--- src/rtl/video_timing_pkg.sv ---
// Shared 720p60 raster constants and counter widths for the video timing
// generator and the pixel consumers that decode its hcount/vcount.
package video_timing_pkg;

  localparam int VTG_ACTIVE_H = 1280;
  localparam int VTG_H_FRONT  = 110;
  localparam int VTG_H_SYNC   = 40;
  localparam int VTG_H_BACK   = 220;
  localparam int VTG_ACTIVE_V = 720;
  localparam int VTG_V_FRONT  = 5;
  localparam int VTG_V_SYNC   = 5;
  localparam int VTG_V_BACK   = 20;
  localparam int VTG_FPS      = 60;

  localparam int H_TOTAL = VTG_ACTIVE_H + VTG_H_FRONT + VTG_H_SYNC + VTG_H_BACK;
  localparam int V_TOTAL = VTG_ACTIVE_V + VTG_V_FRONT + VTG_V_SYNC + VTG_V_BACK;

  localparam int HCOUNT_W = 11;
  localparam int VCOUNT_W = 10;
  localparam int FC_W     = 6;

endpackage

--- src/rtl/video_timing_gen.sv ---
// Free-running raster timing: cascaded h/v counters, sync/active/new-frame flags
// and a frame counter. VTG_SYNC_INVERT_EN makes hs_out/vs_out active-low.
module video_timing_gen
  import video_timing_pkg::*;
#(
  parameter int ACTIVE_H = VTG_ACTIVE_H,
  parameter int H_FRONT  = VTG_H_FRONT,
  parameter int H_SYNC   = VTG_H_SYNC,
  parameter int H_BACK   = VTG_H_BACK,
  parameter int ACTIVE_V = VTG_ACTIVE_V,
  parameter int V_FRONT  = VTG_V_FRONT,
  parameter int V_SYNC   = VTG_V_SYNC,
  parameter int V_BACK   = VTG_V_BACK,
  parameter int FPS      = VTG_FPS
) (
  input  logic                clk_pixel_in,
  input  logic                rst_n_in,
  output logic [HCOUNT_W-1:0] hcount_out,
  output logic [VCOUNT_W-1:0] vcount_out,
  output logic                hs_out,
  output logic                vs_out,
  output logic                ad_out,
  output logic                nf_out,
  output logic [FC_W-1:0]     fc_out
);

  localparam int H_TOT = ACTIVE_H + H_FRONT + H_SYNC + H_BACK;
  localparam int V_TOT = ACTIVE_V + V_FRONT + V_SYNC + V_BACK;

  if (H_TOT > 2048 || V_TOT > 1024 || FPS > 64) begin : g_bad_cfg
    $error("video_timing_gen: raster or frame rate exceeds counter widths");
  end

  localparam logic [HCOUNT_W-1:0] H_LAST   = HCOUNT_W'(H_TOT - 1);
  localparam logic [HCOUNT_W-1:0] H_ACT    = HCOUNT_W'(ACTIVE_H);
  localparam logic [HCOUNT_W-1:0] HS_START = HCOUNT_W'(ACTIVE_H + H_FRONT);
  localparam logic [HCOUNT_W-1:0] HS_END   = HCOUNT_W'(ACTIVE_H + H_FRONT + H_SYNC);
  localparam logic [VCOUNT_W-1:0] V_LAST   = VCOUNT_W'(V_TOT - 1);
  localparam logic [VCOUNT_W-1:0] V_ACT    = VCOUNT_W'(ACTIVE_V);
  localparam logic [VCOUNT_W-1:0] VS_START = VCOUNT_W'(ACTIVE_V + V_FRONT);
  localparam logic [VCOUNT_W-1:0] VS_END   = VCOUNT_W'(ACTIVE_V + V_FRONT + V_SYNC);
  localparam logic [FC_W-1:0]     FC_LAST  = FC_W'(FPS - 1);

`ifdef VTG_SYNC_INVERT_EN
  localparam logic SYNC_POL = 1'b1;
`else
  localparam logic SYNC_POL = 1'b0;
`endif

  logic [HCOUNT_W-1:0] hcount_q, hcount_d;
  logic [VCOUNT_W-1:0] vcount_q, vcount_d;
  logic                hs_q, hs_d;
  logic                vs_q, vs_d;
  logic                ad_q, ad_d;
  logic                nf_q, nf_d;
  logic [FC_W-1:0]     fc_q, fc_d;

  // Flags are decoded from the next count so they land in the same cycle as it.
  always_comb begin
    hcount_d = hcount_q + 1'b1;
    vcount_d = vcount_q;
    if (hcount_q == H_LAST) begin
      hcount_d = '0;
      vcount_d = (vcount_q == V_LAST) ? '0 : vcount_q + 1'b1;
    end
    ad_d = (hcount_d < H_ACT) && (vcount_d < V_ACT);
    hs_d = ((hcount_d >= HS_START) && (hcount_d < HS_END)) ^ SYNC_POL;
    vs_d = ((vcount_d >= VS_START) && (vcount_d < VS_END)) ^ SYNC_POL;
    nf_d = (hcount_d == H_ACT) && (vcount_d == V_ACT);
    fc_d = fc_q;
    if (nf_d) begin
      fc_d = (fc_q == FC_LAST) ? '0 : fc_q + 1'b1;
    end
  end

  // Reset parks on the last pixel so the first edge after release lands on (0,0).
  always_ff @(posedge clk_pixel_in or negedge rst_n_in) begin
    if (!rst_n_in) begin
      hcount_q <= H_LAST;
      vcount_q <= V_LAST;
      hs_q     <= SYNC_POL;
      vs_q     <= SYNC_POL;
      ad_q     <= 1'b0;
      nf_q     <= 1'b0;
      fc_q     <= '0;
    end else begin
      hcount_q <= hcount_d;
      vcount_q <= vcount_d;
      hs_q     <= hs_d;
      vs_q     <= vs_d;
      ad_q     <= ad_d;
      nf_q     <= nf_d;
      fc_q     <= fc_d;
    end
  end

  assign hcount_out = hcount_q;
  assign vcount_out = vcount_q;
  assign hs_out     = hs_q;
  assign vs_out     = vs_q;
  assign ad_out     = ad_q;
  assign nf_out     = nf_q;
  assign fc_out     = fc_q;

endmodule

--- config.mk ---
export PLATFORM = ihp-sg13g2
export DESIGN_NAME = video_timing_gen
export DESIGN_NICKNAME = d
export VERILOG_FILES = /design/src/rtl/video_timing_pkg.sv /design/src/rtl/video_timing_gen.sv
export SDC_FILE = /design/constraint.sdc
export NUM_CORES = 1
export LEC_CHECK = 0
export BUFFER_PORTS_ARGS = -buffer_cell sg13g2_buf_2
export CAP_MARGIN = 20
export CORE_AREA = 25 25 105 108
export DETAILED_ROUTE_END_ITERATION = 8
export DIE_AREA = 0 0 130 133
export GPL_TIMING_DRIVEN = 0
export PLACE_DENSITY = 0.82
export SYNTH_ARGS = -nofsm -noshare
export SYNTH_HDL_FRONTEND = slang
export SYNTH_SLANG_ARGS = --single-unit
--- constraint.sdc ---
create_clock -name clk_pixel_in -period 2.4 [get_ports clk_pixel_in]
set_input_delay 0.36 -clock clk_pixel_in [delete_from_list [all_inputs] [get_ports clk_pixel_in]]
set_output_delay 0.36 -clock clk_pixel_in [all_outputs]
set_load 0.05 [all_outputs]
Word-level counts from Yosys, hierarchy flattened --
Cells that the tools add are included.
Operators by class: muxes and demuxes 4, multipliers 0, divide/modulo/power cells 0, bitwise logic cells 0, reductions and logical operators 4, eq/ne operators 5, shifts and indexed selects 0, add/subtract/negate cells 3, order comparisons 6
Operator list (count):
- 11-bit equality test (second input constant) | 2
- 11-bit less-than comparator (second input constant) | 2
- 10-bit equality test (second input constant) | 2
- 10-bit less-than comparator (second input constant) | 2
- 10-bit 2-to-1 mux | 2
- 11-bit by 1-bit adder with 11-bit output (second input constant) | 1
- 11-bit greater-or-equal comparator (second input constant) | 1
- 11-bit 2-to-1 mux | 1
- 10-bit by 1-bit adder with 10-bit output (second input constant) | 1
- 10-bit greater-or-equal comparator (second input constant) | 1
- 6-bit by 1-bit adder with 6-bit output (second input constant) | 1
- 6-bit equality test (second input constant) | 1
- 6-bit 2-to-1 mux | 1
- 1-bit logical AND | 4
Word-level totals: memories kept 0, bits in latches 0, output and inout bits 31, RAM bits 0, memory bits (read-only) 0, flip-flop bits (word level) 31, input bits 2

Logic depth before layout (Yosys ltp) --
Gate-level depths: netlist of run 1.
word-level depth 5, mapped depth 8, gate-level depth less buffers 6

Worst setup path before layout of run 1 --
No wires, ideal clock.
kind flip-flop to flip-flop, from register hcount_q[2] (netlist: hcount_out[2]), to register fc_q[2] (netlist: fc_out[2]), slack 0.929 ns, buffers on the path 1, stages on the path, launching flop included 8, data arrival time 1.349 ns, cell sequence dfrbpq_1 -> nor4_2 -> nand4_1 -> buf_4 -> a21o_1 -> a21oi_2 -> nand4_1 -> mux2_1
On the way: cells in the longest elaborated chain, start to end 4, elaborated cells between the ends (all ways) 7, those cells by class add/sub (1); eq/ne (3); mux (2); reduce/logical (1)
RTL lines:
- from (decl) | line video_timing_gen.sv:50 | logic [HCOUNT_W-1:0] hcount_q, hcount_d;
- from (signal assigned) | line video_timing_gen.sv:87 | hcount_q <= hcount_d;
- 11-bit by 1-bit adder with 11-bit output or 11-bit equality test (tied branches) | line video_timing_gen.sv:60, video_timing_gen.sv:62
- 11-bit 2-to-1 mux or 10-bit 2-to-1 mux (tied branches) | line video_timing_gen.sv:62 | if (hcount_q == H_LAST) begin
- 11-bit equality test or 10-bit equality test (tied branches) | line video_timing_gen.sv:69 | nf_d = (hcount_d == H_ACT) && (vcount_d == V_ACT);
- 1-bit logical AND * | line video_timing_gen.sv:69
- to (signal assigned) | line video_timing_gen.sv:85 | fc_q <= '0;
- to (signal assigned) | line video_timing_gen.sv:93 | fc_q <= fc_d;
- to (decl) | line video_timing_gen.sv:56 | logic [FC_W-1:0] fc_q, fc_d;
Every way passes the cells marked *; elsewhere a longest branch is shown, timed or not. A chain may end at the register's enable or synchronous reset.

Worst setup path after layout of run 1 --
Same ends and word-level chain as after synthesis.

==> out/results.ini, run 1 <==
[timing]
rsz0062_at_grt=false
fin_worst_skew_ns=0.0104
setup-tns-final_ns=0
fin_crit_ns=1.58
worst_slack_ns=0.821
max-slew-margin-rel=0.865
worstMarginPinSlew_ns=0.337
drv_fanout=0
setup_viol_count_final=0
maxSlewViolCount=0
period_share=0.658
fmax_mhz=633
finalHoldViolCount=0

[placed_design]
place_congestion=0.475
dp_hpwl_um=4580
preCtsSetupSlack_ns=0.864
port_buffers=32

[drt]
wl_per_cell_um=24.0
vias=1477
drt_iter0_drc=75
avgViaCountPerCell=6.08
route.detailed.drc=0
drt-total-wl_um=5840
firstDrtPassIters=4
antenna_left=0

[grt]
grt_pass1_wl_um=9510
antenna_found_initial=0
grt_usage=0.0500
grt_overflow=0
grt_pass1_vias=1535
grt_start_max_net_pins=9

[clock_network]
post-cts-setup-buffers=0
cts_tree=built
path_clk_slew_ns=0.04
cts-buffers-inserted=9
cts_resized=0
clock_sinks=31
cts_max_path_buffers=2
cts_htree_levels=3
clk_latency_ns=0.23
hold_buffers=0
cts_root_buffer=buf_4

[synthesis]
dominantRegCellSynth=dfrbpq_1
synthTopCellsByCount=31 x dfrbpq_1, 18 x nor2_1, 17 x inv_1, 17 x o21ai_1, 16 x nand2_1
ys_types=30
yosysSeqAreaShare=0.484
synth_area_leaders=dfrbpq_1 48%, o21ai_1 4.9%, nor2_1 4.2%, nand2_1 3.7%, xnor2_1 3.7%
synth_top_area_cell=dfrbpq_1
syn_avg_cell_area_um2=16.1
synth_area_um2=3140
yosys_warnings=1
synth_most_common_cell=dfrbpq_1
synth-seq-cells=31
postSynthCellCount=195
yosysTopAreaCellShare=0.484
postSynthNetCount=197

[floorplan]
fp-row-count=21
core_area_um2=6290
dieWidth_um=130
start_util=0.499
dieArea_um2=17300
io_pins=33
die_h_um=133
taps=0

[worst_setup_path]
crit_family=simple AND/OR/NAND/NOR gates
slowest_delay_ns=0.31
critPathMaxFanout=6
required_ns=2.50
cp.arrival_ns=1.68
critPathSlowestCell=nor4_2
worst-path-buf-inv=0
path_class=flip-flop to flip-flop
end_kind=flip-flop
worstPathCellList=nand3b_1, nor4_2, nand2_1, a21oi_2, nand4_1, mux2_1
start_kind=flip-flop

[power]
irDropWorstVdd_v=0.00268
power_density_nw_per_um2=259
leakagePower_uw=0.182

[status]
outcome=complete, no violations

[cells_and_area]
area_growth_pct=15.0
antenna_cells=0
drive_gt1_frac=0.193
finalNetCount=246

[hold_path]
worst_hold_path_type=flip-flop to flip-flop

[run]
maxCapViolCount=0

## state kept, by name (all words and copies together) (netlist names)
name / cells
fc_out: 6
hs_out: 1
hcount_out: 11
vcount_out: 10
ad_out: 1
vs_out: 1
nf_out: 1
## worst register-to-register path, stage by stage, from the launching register on
cell and delay, ns:
dfrbpq_1 0.25, nand3b_1 0.21, nor4_2 0.31, nand2_1 0.16
a21oi_2 0.11, nand4_1 0.24, mux2_1 0.18
## through the flow
stage               std cells  total power [µW]   util  hold WS (ns)  cell area [µm²]
finish                    243               936  0.574         0.309             3610
global route              243               966  0.574         0.337             3610
CTS                       243               942  0.574         0.313             3610
detailed placement        233               685  0.552         0.299             3470
global placement          227               683  0.545         0.290             3430
floorplan                 195               677      -         0.292             3140
## report_power, final
| group | internal [µW] | switching, µW |
|---|---|---|
| combinational | 1.63 | 6.71 |
| sequential | 669 | 0 |
| clock | 138 | 120 |
## routing by layer
layer	share of wire	vias up	routed length [µm]	GRT usage
Metal5	0	-	0	0
Metal4	0.017	0	101	0
Metal3	0.44	20	2550	0.0751
Metal2	0.55	660	3190	0.132
Metal1	-	797	-	-
## final timing paths
check / cells past startpoint / endpoint / slack, ns / startpoint
worst max-delay path: 6 / fc_out[2] / 0.82 / hcount_out[2]
worst min-delay path: 1 / fc_out[1] / 0.31 / fc_out[1]
worst max register to register: 6 / fc_out[2] / 0.82 / hcount_out[2]
worst min register to register: 1 / fc_out[1] / 0.31 / fc_out[1]
max in group asynchronous: 4 / ad_out / 1.42 / rst_n_in
min in group asynchronous: 2 / vcount_out[5] / 0.45 / rst_n_in
## cell type report
type	instances	area, µm²
fill	359	2680
sequential	31	1520
multi-input combinational	144	1500
timing repair buffer	38	334
clock buffer	9	131
inverter	17	92.5
buffer	3	29.0
clock inverter	1	5.44
## kinds of logic after synthesis
family / share of synthesized area
AOI/OAI and AO/OA: 0.102
xor gates and xnor gates: 0.0602
buffers and inverters: 0.0388
muxes: 0.0174
and+or+nand+nor: 0.297
DFF: 0.484
## placed cells by master, fill, tap and decap left out, types with 7 or more instances in the layout
cell type,Yosys,layout
nand2_1,16,16
nor3_1,7,7
nor2_1,18,18
xnor2_1,8,8
and2_1,8,8
o21ai_1,17,17
nor2b_1,7,7
buf_1,2,8
nand3_1,8,8
dfrbpq_1,31,31
buf_4,1,10
inv_1,17,18
a21oi_1,7,7
buf_2,0,32
Power figures use the tool's default switching activity.
==> inputs of run 2 (changes only) <==
==> constraint.sdc (replaced) <==
create_clock -name clk_pixel_in -period 1.55 [get_ports clk_pixel_in]
set_input_delay 0.2325 -clock clk_pixel_in [delete_from_list [all_inputs] [get_ports clk_pixel_in]]
set_output_delay 0.2325 -clock clk_pixel_in [all_outputs]
set_load 0.05 [all_outputs]
==> out/results.ini, run 2 (synthesized netlist as in run 1, its figures left out) <==
[floorplan]
core_area_um2=6290  ; unchanged
die_h_um=133  ; unchanged
fp-row-count=21  ; unchanged
io_pins=33  ; unchanged
taps=0  ; unchanged
start_util=0.499  ; unchanged
dieWidth_um=130  ; unchanged
dieArea_um2=17300  ; unchanged

[drt]
wl_metal3_um=2510  ; -1.6%
drt-total-wl_um=5930  ; +1.5%
avgViaCountPerCell=5.98  ; -1.6%
firstDrtPassIters=4  ; unchanged
metal2_length_um=3340  ; +4.5%
route.metal4.wl_um=87  ; -14%
route.detailed.drc=0  ; unchanged
top_layer_used=Metal4
vias=1466  ; -0.74%
wl_per_cell_um=24.2  ; +0.68%
drt_iter0_drc=81  ; +8.0%
antenna_left=0  ; unchanged

[timing]
worst_slack_ns=0.0711  ; -0.750 ns
fin_worst_skew_ns=0.0115  ; +0.00113 ns
finalHoldViolCount=0  ; unchanged
drv_fanout=0  ; unchanged
fin_crit_ns=1.48  ; -0.0999 ns
fmax_mhz=676  ; +6.8%
period_share=0.954  ; +0.296
setup-tns-final_ns=0  ; unchanged
rsz0062_at_grt=false
setup_viol_count_final=0  ; unchanged
worstMarginPinSlew_ns=0.233  ; -0.105 ns
maxSlewViolCount=0  ; unchanged
max-slew-margin-rel=0.907  ; +0.0417
whs_ns=0.312  ; +0.00286 ns

[clock_network]
cts-buffers-inserted=9  ; unchanged
cts_tree=built
clock_sinks=31  ; unchanged
cts_max_path_buffers=2  ; unchanged
path_clk_slew_ns=0.05  ; about the same
cts_htree_levels=3  ; unchanged
clk_latency_ns=0.23  ; about the same
hold_buffers=0  ; unchanged
cts_root_buffer=buf_4

[worst_setup_path]
cp_common_cell=nand4_1
worst-path-buf-inv=2  ; +2
start_kind=flip-flop
cp.arrival_ns=1.58  ; -0.10 ns
slowest_delay_ns=0.24  ; -0.07 ns
end_kind=flip-flop
worstPathCellList=nor4_2, nand4_1, buf_4, a21o_1, a21oi_2, nand4_1, buf_2, mux2_1
required_ns=1.65  ; -0.85 ns
critPathMaxFanout=6  ; unchanged
path_class=flip-flop to flip-flop
critPathSlowestCell=dfrbpq_1
crit_family=simple AND/OR/NAND/NOR gates

[cells_and_area]
area_growth_pct=16.6
drive_gt1_frac=0.216  ; +0.0229
multi_input_area_um2=1530  ; +2.2%
final-seq-area_um2=1520  ; unchanged
largest_reg_flops=11  ; unchanged
layout_common_cells=34 x buf_2, 31 x dfrbpq_1, 18 x inv_1, 18 x nor2_1, 17 x o21ai_1
final_common_cell=buf_2
antenna_cells=0  ; unchanged
n_fill_cell=352  ; -1.9%
finalNetCount=248  ; +0.81%

[grt]
grt_overflow=0  ; unchanged
grt_pass1_vias=1540  ; +0.33%
grt_usage=0.0502  ; +0.000230
antenna_found_initial=0  ; unchanged
grt_start_max_net_pins=9  ; unchanged
grt_pass1_wl_um=9550  ; +0.38%

[power]
clockPowerShare=0.275  ; about the same
leakagePower_uw=0.181  ; -0.93%
power.internal_uw=1250  ; +55%
power.switching_uw=195  ; +54%
power_density_nw_per_um2=396  ; +53%
combPwrFrac=0.009  ; about the same
power.total_uw=1450  ; +55%
p_seq_frac=0.716  ; about the same
irDropWorstVdd_v=0.00447  ; +67%
p_sw_frac=0.135  ; -0.000564

[placed_design]
port_buffers=32  ; unchanged
preCtsSetupSlack_ns=0.0139  ; -0.850 ns
dp_hpwl_um=4580  ; unchanged
place_congestion=0.475  ; unchanged

[run]
maxCapViolCount=0  ; unchanged

[hold_path]
worst_hold_path_type=flip-flop to flip-flop

[status]
outcome=complete, no violations

[run 2: worst register-to-register path, stage delays in order, from the launching register on]
cell      delay [ns]
dfrbpq_1        0.24
nor4_2          0.20
nand4_1         0.16
buf_4           0.13
a21o_1          0.16
a21oi_2         0.10
nand4_1         0.13
buf_2           0.12
mux2_1          0.13
[run 2: metrics by stage]
stage                      util  cell area (µm²)  cells
after floorplan               -             3140    195
final                     0.582             3660    245
after detailed placement  0.552             3470    233
after global routing      0.582             3660    245
after CTS                 0.575             3610    244
after global placement    0.545             3430    227
[run 2: power by group through the flow]
stage	Clock, µW	Sequential (µW)	Combinational (µW)
floorplan	0	1050	0.0190
global placement	0	1050	10.5
detailed placement	0	1050	13.6
CTS	409	1040	13.6
global route	446	1030	14.7
finish	399	1040	13.0
[run 2: final cells by class]
class,instances,area share
Buffer,2,0.00595
Clock buffer,9,0.0357
Clock inverter,1,0.00149
Inverter,17,0.0253
Multi-Input combinational cell,144,0.418
Sequential cell,31,0.415
Timing Repair Buffer,41,0.0982
[run 2: repair_timing]
action	CTS	global route
pin swaps	1	2
resized for setup	0	5
setup endpoints to repair	1	10
setup buffers	1	2
[run 2: per-layer routing]
| metal | vias to the layer above | track usage |
|---|---|---|
| Metal5 | - | 0 |
| Metal1 | 802 | - |
| Metal4 | 0 | 0 |
| Metal2 | 656 | 0.133 |
| Metal3 | 8 | 0.0751 |
[run 2: worst paths after layout]
check	from	end	slack, ns	cells after the start
max in group asynchronous	rst_n_in	ad_out	0.69	4
hold reg to reg	fc_out[1]	fc_out[1]	0.31	1
min in group asynchronous	rst_n_in	vcount_out[5]	0.32	2
setup reg to reg	hcount_out[8]	fc_out[2]	0.07	8
setup / recovery	hcount_out[8]	fc_out[2]	0.07	8
hold / removal	fc_out[1]	fc_out[1]	0.31	1
==> inputs of run 3 (changes only) <==
--- a/config.mk
+++ b/config.mk
@@ -7,9 +7,9 @@
 export LEC_CHECK = 0
 export BUFFER_PORTS_ARGS = -buffer_cell sg13g2_buf_2
 export CAP_MARGIN = 20
-export CORE_AREA = 25 25 105 108
+export CORE_AREA = 18 18 98 101
 export DETAILED_ROUTE_END_ITERATION = 8
-export DIE_AREA = 0 0 130 133
+export DIE_AREA = 0 0 116 119
 export GPL_TIMING_DRIVEN = 0
 export PLACE_DENSITY = 0.82
 export SYNTH_ARGS = -nofsm -noshare
==> out/results.ini, run 3 (synthesized netlist as in run 1, its figures left out) <==
[grt]
grt_start_max_net_pins=9  ; unchanged
grt_overflow=0  ; unchanged
grt_usage=0.0617  ; +0.0115
grt_pass1_wl_um=9370  ; -1.8%
grt_pass1_vias=1528  ; -0.78%
antenna_found_initial=0  ; unchanged

[clock_network]
path_clk_slew_ns=0.04  ; about the same
cts_tree=built
cts_htree_levels=3  ; unchanged
cts-buffers-inserted=9  ; unchanged
cts_max_path_buffers=2  ; unchanged
clock_sinks=31  ; unchanged
hold_buffers=0  ; unchanged
cts_root_buffer=buf_4
clk_latency_ns=0.22  ; about the same

[worst_setup_path]
start_kind=flip-flop
path_class=flip-flop to flip-flop
cp_common_cell=nand4_1
reg2reg_slack_ns=0.08  ; about the same
cp.arrival_ns=1.56  ; -0.02 ns
worst-path-buf-inv=2  ; unchanged
critPathMaxFanout=6  ; unchanged
critPathSlowestCell=dfrbpq_1
slowest_delay_ns=0.22  ; -0.02 ns
worstPathCellList=nor4_2, nand4_1, buf_4, a21o_1, a21oi_2, nand4_1, buf_2, mux2_1
ff2ff_path_depth=8  ; unchanged
crit_family=simple AND/OR/NAND/NOR gates
reg2reg_from=hcount_out[7]
end_kind=flip-flop
required_ns=1.65  ; about the same
timing.rr.end=fc_out[2]
worst-path-stages=8  ; unchanged

[timing]
period_share=0.945  ; -0.00865
max-slew-margin-rel=0.905  ; -0.00257
worstMarginPinSlew_ns=0.239  ; +0.00646 ns
fin_worst_skew_ns=0.00957  ; -0.00193 ns
maxSlewViolCount=0  ; unchanged
finalHoldViolCount=0  ; unchanged
fmax_mhz=682  ; +0.91%
setup_viol_count_final=0  ; unchanged
fin_crit_ns=1.47  ; -0.0134 ns
whs_ns=0.308  ; -0.00396 ns
setup-tns-final_ns=0  ; unchanged
drv_fanout=0  ; unchanged

[hold_path]
min_path_cells=1  ; unchanged
min_from=fc_out[0]
whs_endpoint=fc_out[0]
worst_hold_path_type=flip-flop to flip-flop

[drt]
firstDrtPassIters=4  ; unchanged
vias=1510  ; +3.0%
metal2_length_um=3250  ; -2.6%
antenna_left=0  ; unchanged
drt_iter0_drc=59  ; -27%
avgViaCountPerCell=6.14  ; +2.6%
wl_per_cell_um=23.9  ; -1.4%
route.detailed.drc=0  ; unchanged
route.metal4.wl_um=111  ; +28%
wl_metal3_um=2510  ; +0.16%
top_layer_used=Metal4
drt-total-wl_um=5870  ; -1.0%

[power]
combPwrFrac=0.009  ; about the same
irDropWorstVdd_v=0.00286  ; -36%
leakagePower_uw=0.183  ; +1.3%
power.internal_uw=1250  ; about the same
power.switching_uw=198  ; +1.1%
p_sw_frac=0.136  ; +0.00130
clockPowerShare=0.276  ; about the same
power_density_nw_per_um2=395  ; -0.13%
p_seq_frac=0.714  ; -0.002

[floorplan]
die_h_um=119  ; -11%
core_area_um2=6330  ; +0.61%
dieArea_um2=13800  ; -20%
start_util=0.496  ; -0.00301
io_pins=33  ; unchanged
taps=0  ; unchanged
fp-row-count=21  ; unchanged
dieWidth_um=116  ; -11%

[cells_and_area]
antenna_cells=0  ; unchanged
layout_common_cells=34 x buf_2, 29 x dfrbpq_1, 18 x inv_1, 17 x o21ai_1
final_common_cell=buf_2
largest_reg_flops=11  ; unchanged
area_growth_pct=16.9
drive_gt1_frac=0.228  ; +0.0113
finalNetCount=249  ; +0.40%

[status]
outcome=complete, no violations

[run]
maxCapViolCount=0  ; unchanged

[placed_design]
dp_hpwl_um=4530  ; -1.0%
port_buffers=32  ; unchanged
place_congestion=0.466  ; -2.1%

[run 3: cell type report]
cell class | instances | area (µm²)
Multi-Input combinational cell | 144 | 1530
Buffer | 2 | 21.8
Clock buffer | 9 | 131
Fill cell | 353 | 2660
Inverter | 17 | 92.5
Sequential cell | 31 | 1520
Clock inverter | 1 | 5.44
Timing Repair Buffer | 42 | 367
[run 3: worst max path at each step]
| stage | startpoint | to | slack (ns) |
|---|---|---|---|
| 2_1_floorplan | hcount_out[2] | fc_out[2] | 0.08 |
| 3_3_place_gp | vcount_out[8] | fc_out[2] | -0.004 |
| 3_5_place_dp | vcount_out[8] | fc_out[2] | -0.01 |
| 4_1_cts | hcount_out[2] | vs_out | 0.004 |
| 5_1_grt | hcount_out[4] | fc_out[2] | -0.005 |
| 6_report | hcount_out[7] | fc_out[2] | 0.08 |
[run 3: power groups by stage]
| stage | logic, µW | clock network, µW | registers (µW) |
|---|---|---|---|
| 3_5_place_dp | 14.0 | 0 | 1050 |
| 6_report | 13.6 | 400 | 1040 |
| 3_3_place_gp | 10.5 | 0 | 1050 |
| 5_1_grt | 15.3 | 442 | 1030 |
| 4_1_cts | 14.1 | 405 | 1040 |
| 2_1_floorplan | 0.0190 | 0 | 1050 |
[run 3: metrics by stage]
step,power (µW),util,instance area (µm²),setup slack (ns),std cells
final,1450,0.580,3670,0.0845,246
after global placement,1060,0.542,3430,-0.00391,227
after detailed placement,1060,0.549,3470,-0.0142,233
after floorplan,1050,-,3140,0.0788,195
after CTS,1450,0.573,3630,0.00357,244
after global routing,1490,0.580,3670,-0.00484,246
[run 3: routing by layer]
layer	track usage	vias to the layer above
Metal5	0	-
Metal4	0	0
Metal3	0.0917	25
Metal2	0.166	684
Metal1	-	801
[run 3: timing repair]
| action | in CTS | in global routing |
|---|---|---|
| cloned | 0 | 0 |
| gates resized for setup | 1 | 7 |
| setup buffers | 1 | 3 |
| endpoints found under the setup margin | 3 | 12 |
| pin swaps | 2 | 3 |
